<file path="config.mk">
export PLATFORM = asap7
export DESIGN_NAME = fifo_write_arbiter
export DESIGN_NICKNAME = d
export VERILOG_FILES = /design/src/rtl/fifo_write_arbiter.sv
export SDC_FILE = /design/constraint.sdc
export NUM_CORES = 1
export LEC_CHECK = 0
export CORE_UTILIZATION = 30
export CORNER = BC
export CTS_CLUSTER_SIZE = 8
export DETAILED_ROUTE_END_ITERATION = 16
export DONT_BUFFER_PORTS = 1
export GPL_ROUTABILITY_DRIVEN = 0
export SLEW_MARGIN = 20
export SYNTH_ARGS = -nofsm -noshare
export SYNTH_HDL_FRONTEND = slang
export SYNTH_SLANG_ARGS = --single-unit
</file>
<file path="constraint.sdc">
# times in ps, capacitances in fF
create_clock -name clk -period 270 [get_ports clk]
set_input_delay 54 -clock clk [delete_from_list [all_inputs] [get_ports clk]]
set_output_delay 54 -clock clk [all_outputs]
set_load 1 [all_outputs]
</file>
<file path="src/rtl/fifo_write_arbiter.sv">
// fifo_write_arbiter: round-robin, burst-capable sharing of one
// FIFO write port among NUM_REQ valid/ready producers.
module fifo_write_arbiter #(
  parameter int NUM_REQ    = 4,
  parameter int DATA_WIDTH = 8,
  parameter int MAX_BURST  = 4
) (
  input  logic                          clk,
  input  logic                          reset,
  input  logic [NUM_REQ-1:0]            req_valid,
  input  logic [NUM_REQ*DATA_WIDTH-1:0] req_data,
  output logic [NUM_REQ-1:0]            req_ready,
  output logic                          fifo_write,
  output logic [DATA_WIDTH-1:0]         fifo_write_data,
  input  logic                          fifo_full,
  input  logic                          fifo_almost_full,
  output logic [$clog2(NUM_REQ)-1:0]    grant_id,
  output logic                          busy
);

  localparam int GW = $clog2(NUM_REQ);
  localparam int CW = $clog2(MAX_BURST + 1);

  typedef enum logic {IDLE, BURST} state_t;

  state_t                state_q, state_d;
  logic [GW-1:0]         rr_ptr_q, rr_ptr_d;
  logic [GW-1:0]         grant_q, grant_d;
  logic [CW-1:0]         cnt_q, cnt_d;
  logic                  fw_q, fw_d;
  logic [DATA_WIDTH-1:0] fwd_q, fwd_d;

  logic                  space_ok;
  logic                  found;
  logic [GW-1:0]         pick;
  logic [GW-1:0]         sel;
  logic [GW-1:0]         next_ptr;
  logic [DATA_WIDTH-1:0] sel_data;
  logic [NUM_REQ-1:0]    ready;
  logic [CW-1:0]         cnt_inc;

  // The registered write still in flight may consume the last slot.
  assign space_ok = !fifo_full && !(fw_q && fifo_almost_full);

  always_comb begin
    int j;
    logic [GW-1:0] jj;
    found = 1'b0;
    pick  = '0;
    j     = 0;
    jj    = '0;
    for (int k = 0; k < NUM_REQ; k++) begin
      j = int'(rr_ptr_q) + k;
      if (j >= NUM_REQ) j = j - NUM_REQ;
      jj = GW'(j);
      if (!found && req_valid[jj]) begin
        found = 1'b1;
        pick  = jj;
      end
    end
  end

  assign sel = (state_q == IDLE) ? pick : grant_q;

  assign next_ptr = (sel == GW'(NUM_REQ - 1)) ?
                    '0 : sel + GW'(1);

  assign cnt_inc = cnt_q + CW'(1);

  always_comb begin
    sel_data = '0;
    for (int i = 0; i < NUM_REQ; i++) begin
      if (sel == GW'(i))
        sel_data = req_data[i*DATA_WIDTH +: DATA_WIDTH];
    end
  end

  always_comb begin
    state_d  = state_q;
    rr_ptr_d = rr_ptr_q;
    grant_d  = grant_q;
    cnt_d    = cnt_q;
    fw_d     = 1'b0;
    fwd_d    = fwd_q;
    ready    = '0;
    unique case (state_q)
      IDLE: begin
        if (found && space_ok) begin
          ready[pick] = 1'b1;
          fw_d        = 1'b1;
          fwd_d       = sel_data;
          grant_d     = pick;
          cnt_d       = CW'(1);
          if (MAX_BURST == 1) rr_ptr_d = next_ptr;
          else                state_d  = BURST;
        end
      end
      BURST: begin
        // A stall never ends the burst; only a
        // completed count or an idle producer does.
        if (space_ok) begin
          if (req_valid[grant_q]) begin
            ready[grant_q] = 1'b1;
            fw_d           = 1'b1;
            fwd_d          = sel_data;
            cnt_d          = cnt_inc;
            if (cnt_inc == CW'(MAX_BURST)) begin
              rr_ptr_d = next_ptr;
              state_d  = IDLE;
            end
          end else begin
            rr_ptr_d = next_ptr;
            state_d  = IDLE;
          end
        end
      end
      default: state_d = IDLE;
    endcase
  end

  always_ff @(posedge clk or negedge reset) begin
    if (!reset) begin
      state_q  <= IDLE;
      rr_ptr_q <= '0;
      grant_q  <= '0;
      cnt_q    <= '0;
      fw_q     <= 1'b0;
      fwd_q    <= '0;
    end else begin
      state_q  <= state_d;
      rr_ptr_q <= rr_ptr_d;
      grant_q  <= grant_d;
      cnt_q    <= cnt_d;
      fw_q     <= fw_d;
      fwd_q    <= fwd_d;
    end
  end

  assign req_ready       = reset ? ready : '0;
  assign fifo_write      = fw_q;
  assign fifo_write_data = fwd_q;
  assign grant_id        = grant_q;
  assign busy            = (state_q == BURST);

endmodule

</file>
==> results.tsv, run 1 <==
stage	metric	value	unit
run_status	status	finished clean	
routing	routed_wirelength	445	um
cells_and_area	fillCellCount	289	
floorplan	initial_core_util	0.314	
sta	hold_viol_final	0	
grt	grt_max_degree	18	
routing	routed-via-count	1480	
logic_synthesis	synthTopCellsByCount	INVx1 (19), DFFASRHQNx1 (17), AO21x1 (16)	
sta	period_needed	261	ps
grt	track_usage	0.0569	
cells_and_area	multiInputGateArea	10.2	um^2
logic_synthesis	seq_area_frac_synth	0.349	
job	cap_violations	0	
logic_synthesis	postSynthAreaPerCell	0.132	um^2
logic_synthesis	netlist.top_cell.by_area	DFFASRHQNx1	
power	powerDensity	33000	mW/mm^2
setup_path	cp.arrival	207	ps
logic_synthesis	netlist_top_cells_area	DFFASRHQNx1 (35%), AO21x1 (7.6%), OA22x2 (7.1%)	
clock_tree	path_clk_slew	23	ps
clock_tree	postCtsSetupBuffers	0	
routing	drtPass1Iterations	3	
logic_synthesis	yosysWarnings	1	
sta	fin_ws	8.88	ps
routing	final_antenna_net_count	0	
min_path	min_path_type	in -> async	
setup_path	crit_required	216	ps
power	p_total	685	uW
floorplan	die_width	9.85	um
clock_tree	htreeDepth	1	
setup_path	critPathMaxFanout	6	
cells_and_area	finish.instance_area	20.8	um^2
routing	viasPerCell	7.01	
sta	grt_setup_unrepaired	false	
sta	fin_skew	2.42	ps
routing	wire_per_inst	2.11	um
power	irDropWorstVdd	4570	uV
setup_path	setup.worst_path.end_class	primary output	
sta	finalMaxSlewViolations	0	
logic_synthesis	synth.most_common_cell	INVx1	
place	io_buffers	0	
floorplan	rows	28	
floorplan	die_area	97.0	um^2
sta	max_freq	3830	MHz
logic_synthesis	synthFlopType	DFFASRHQNx1	
sta	fin_crit_sh	0.967	
clock_tree	cts_num_sinks	17	
clock_tree	cts_tree	done	
clock_tree	cts-root-buf	BUFx2	
routing	drt_iter0_drc	32	
floorplan	pin_count	56	
clock_tree	clk_latency	33	ps
sta	finalSetupViolCount	0	
logic_synthesis	async_flop_share	1.00	
logic_synthesis	netlist_area	18.5	um^2
cells_and_area	area_delta_synth_final	12.4	%
logic_synthesis	synth.distinct_cells	32	
place	post-place-ws	40.8	ps
cells_and_area	num_antenna_cells	0	
logic_synthesis	synth_top_area_frac	0.349	
setup_path	r2r_cells	7	
floorplan	core	58.8	um^2
floorplan	die_h	9.85	um
cells_and_area	regArea	6.44	um^2
sta	slew_headroom	0.814	
sta	tightest_slew	59.6	ps
setup_path	crit_path_start_kind	flop	
clock_tree	numCtsBuffers	3	
cells_and_area	fin_nets	196	
grt	grt_pass1_vias	1518	
logic_synthesis	ys_seq_elements	17	
place	postPlaceCellArea	20.2	um^2
clock_tree	cts_buffer_depth	2	
power	power_leakage	9.17	nW
place	hpwl	348	um
routing	drcViolationCount	0	
sta	fin_tns_setup	0	ps
cells_and_area	final_layout_size_suffix_gt1_frac	0.323	
logic_synthesis	syn_inst	140	
grt	grt_pass1_wl	702	um
setup_path	critPathKind	reg -> out	
grt	overflow	0	
metal layers:
| metal | global-route usage | wire length (um) | up-vias |
|---|---|---|---|
| M1 | - | - | 535 |
| M2 | 0.104 | 143 | 792 |
| M3 | 0.111 | 204 | 125 |
| M4 | 0.0379 | 68 | 28 |
| M5 | 0.0269 | 28 | 0 |
| M6 | 0 | 0 | 0 |
| M7 | 0 | 0 | - |
cells in the final DEF, fill, tap and decap left out, types with 2 or more instances in the layout:
master	instances
AO32x1	6
TIEHIx1	17
OR2x2	2
AOI21x1	2
NAND2x1	5
OR3x1	2
BUFx2	4
DFFASRHQNx1	17
OA22x2	9
OA21x2	3
INVx2	3
INVx1	19
AO21x1	16
AND4x1	2
OA211x2	4
BUFx3	3
AND3x1	4
AND2x2	9
AO33x2	3
NOR2x1	7
AO222x2	7
path summary, 6_finish.rpt:
path | start | endpoint | slack, ps
max reg2reg | grant_id[1] | cnt_q[1] | 35
max in group asynchronous | reset | busy | 232
min in group clk | fifo_full | busy | 31
max | grant_id[1] | req_ready[3] | 9
min | reset | fifo_write_data[5] | 24
min reg2reg | cnt_q[2] | cnt_q[2] | 48
cell families after synthesis:
| group | synth area share |
|---|---|
| other cells | 0.00237 |
| simple gates | 0.165 |
| compound gates | 0.384 |
| buf+inv | 0.100 |
| flops | 0.349 |
power by group:
part           internal (mW)  switching, mW
Sequential             0.165         0.0333
Combinational          0.202          0.212
Clock                 0.0400         0.0319
final cells by class:
type | count | share of cell area
Sequential cell | 17 | 0.310
Multi-Input combinational cell | 91 | 0.489
Tie cell | 17 | 0.0358
Tap cell | 56 | 0.0786
Inverter | 22 | 0.0484
Timing Repair Buffer | 4 | 0.0161
Clock buffer | 4 | 0.0218
through the flow:
| step | hold WS, ps | cells | util |
|---|---|---|---|
| after floorplan | 37.1 | 156 | - |
| after global placement | 37.7 | 206 | 0.344 |
| after detailed placement | 37.7 | 206 | 0.344 |
| after CTS | 24.1 | 211 | 0.353 |
| after global routing | 23.1 | 211 | 0.353 |
| final | 23.5 | 211 | 0.353 |
critical path, stage by stage (launching register included):
cell and delay, ps:
DFFASRHQNx1 57, NAND2x1 15, OA211x2 23, NOR2x1 12
AND3x2 19, AO33x2 31, AND2x2 15
sequential cells by signal (all words and copies together) (netlist names):
name	count
fifo_write	1
cnt_q	3
fifo_write_data	8
busy	1
rr_ptr_q	2
grant_id	2
timing repair:
item                       4_1_cts  5_1_grt
setup endpoints to repair        0        1
hold endpoints to repair        17        0
hold buffers                     1        0
resized for setup                0        1
(Power assumes the default switching activity.)
==> run 2, diff against run 1 <==
PLACE_DENSITY = 0.55   (was not set)
==> results.tsv, run 2 (synthesis gave the netlist of run 1 again) <==
stage	metric	value	unit
run_status	status	finished clean	
routing	viasPerCell	7.09	
power	irDropWorstVdd	4330	uV
setup_path	r2r_cells	7	
cells_and_area	finish.instance_area	20.6	um^2
sta	finalMaxSlewViolations	0	
sta	fin_ws	6.22	ps
grt	grt_pass1_vias	1406	
sta	slew_headroom	0.812	
sta	hold_viol_final	0	
routing	drtPass1Iterations	3	
routing	routed_wirelength	438	um
clock_tree	cts_buffer_depth	2	
sta	period_needed	264	ps
grt	grt_max_degree	18	
place	dp.cells	206	
floorplan	die_width	9.85	um
routing	drt_iter0_drc	31	
cells_and_area	final_common_cell	INVx1	
routing	top_layer_used	M5	
setup_path	cpPeakStageDelay	56	ps
cells_and_area	finalNonFillerCells	211	
routing	dr_wl_m3	184	um
cells_and_area	regArea	6.44	um^2
floorplan	die_h	9.85	um
cells_and_area	fin_nets	196	
setup_path	cpLargestDelayFamily	compound AO/OA/AOI/OAI gates	
setup_path	setup.worst_path.end_class	primary output	
routing	routed-via-count	1495	
setup_path	crit_required	216	ps
sta	grt_setup_unrepaired	false	
cells_and_area	num_antenna_cells	0	
power	p_total	665	uW
clock_tree	cts_tree	done	
setup_path	critPathMaxFanout	6	
setup_path	crit_path_start_kind	flop	
setup_path	crit_chain	NAND2x1 -> OA211x2 -> OAI22x1 -> AND2x2 -> AO32x1 -> AND2x2	
setup_path	rrSetupSlack	37	ps
cells_and_area	final_cell_mix	INVx1 (19), DFFASRHQNx1 (17), TIEHIx1 (17), AO21x1 (16)	
cells_and_area	finish.utilization	0.351	
routing	wire_per_inst	2.08	um
grt	overflow	0	
clock_tree	path_clk_slew	25	ps
sta	fin_skew	2.96	ps
grt	grt_pass1_wl	690	um
place	postPlaceCellArea	20.2	um^2
routing	final_antenna_net_count	0	
floorplan	rows	28	
power	powerDensity	32200	mW/mm^2
setup_path	r2r_end	cnt_q[1]	
min_path	min_path_type	in -> async	
clock_tree	cts-root-buf	BUFx2	
sta	fin_tns_setup	0	ps
clock_tree	cts_num_sinks	17	
cells_and_area	area_delta_synth_final	11.6	%
setup_path	crit_slowest_cell	DFFASRHQNx1	
sta	tightest_slew	60.0	ps
cells_and_area	multiInputGateArea	10.2	um^2
floorplan	initial_core_util	0.314	
routing	routed-wl-m4	77	um
floorplan	core	58.8	um^2
grt	track_usage	0.0552	
clock_tree	htreeDepth	1	
setup_path	cp.arrival	210	ps
place	io_buffers	0	
setup_path	critPathKind	reg -> out	
sta	max_freq	3790	MHz
setup_path	cpMostUsedCell	AND2x2	
sta	holdWs	21.9	ps
place	hpwl	350	um
sta	fin_crit_sh	0.977	
cells_and_area	final_layout_size_suffix_gt1_frac	0.323	
floorplan	die_area	97.0	um^2
setup_path	path_buf_inv	0	
routing	drt-m2-wl	159	um
cells_and_area	fillCellCount	320	
floorplan	pin_count	56	
job	cap_violations	0	
setup_path	r2r-start	grant_id[0]	
clock_tree	numCtsBuffers	3	
place	post-place-ws	40.9	ps
power	power_leakage	9.00	nW
routing	drcViolationCount	0	
clock_tree	clk_latency	34	ps
sta	finalSetupViolCount	0	
cells_and_area	largest_register_ff_count	8	
## run 2: cell types whose count changed in the layout (fill, tap and decap cells not counted), sizes merged
| cell | before | now |
|---|---|---|
| BUF | 8 | 7 |
| INV | 22 | 23 |
## run 2: layout make-up
type | count | area share
multi-input cells | 91 | 0.493
clock inverters | 1 | 0.00424
clock buffers | 3 | 0.0106
flip-flops and latches | 17 | 0.312
tie cells | 17 | 0.0360
well taps | 56 | 0.0792
repair buffers | 4 | 0.0163
inverters | 22 | 0.0488
## run 2: worst max-delay path by stage
stage	startpoint	end	cells past startpoint
after floorplan	grant_id[0]	req_ready[3]	6
after global placement	req_valid[2]	req_ready[0]	5
after detailed placement	req_valid[2]	req_ready[0]	5
after CTS	grant_id[1]	req_ready[3]	6
after global routing	rr_ptr_q[0]	req_ready[0]	6
final	rr_ptr_q[0]	req_ready[0]	6
## run 2: repair_timing
action	in CTS	in global routing
hold buffers	1	0
hold endpoints to repair	17	0
gates resized for setup	0	1
setup buffers	0	0
setup endpoints to repair	0	1
## run 2: power by group
group          leakage [nW]  internal (mW)  switching [mW]
clock network         0.196         0.0175          0.0342
registers              2.01          0.165          0.0345
logic                  6.80          0.202           0.211
total                  9.00          0.385           0.280
## run 2: metal layers
metal | up-vias | global-route usage
M7 | - | 0
M6 | 0 | 0
M5 | 0 | 0.0160
M4 | 16 | 0.0483
M3 | 139 | 0.0953
M2 | 805 | 0.113
M1 | 535 | -
## run 2: worst register-to-register path: cells and delay by family (launching register included)
kind / cells / stage delay, ps
AO/OA/AOI/OAI: 3 / 75
buffers and inverters: 2 / 49
flip-flops: 1 / 51
AND/OR/NAND/NOR: 2 / 47
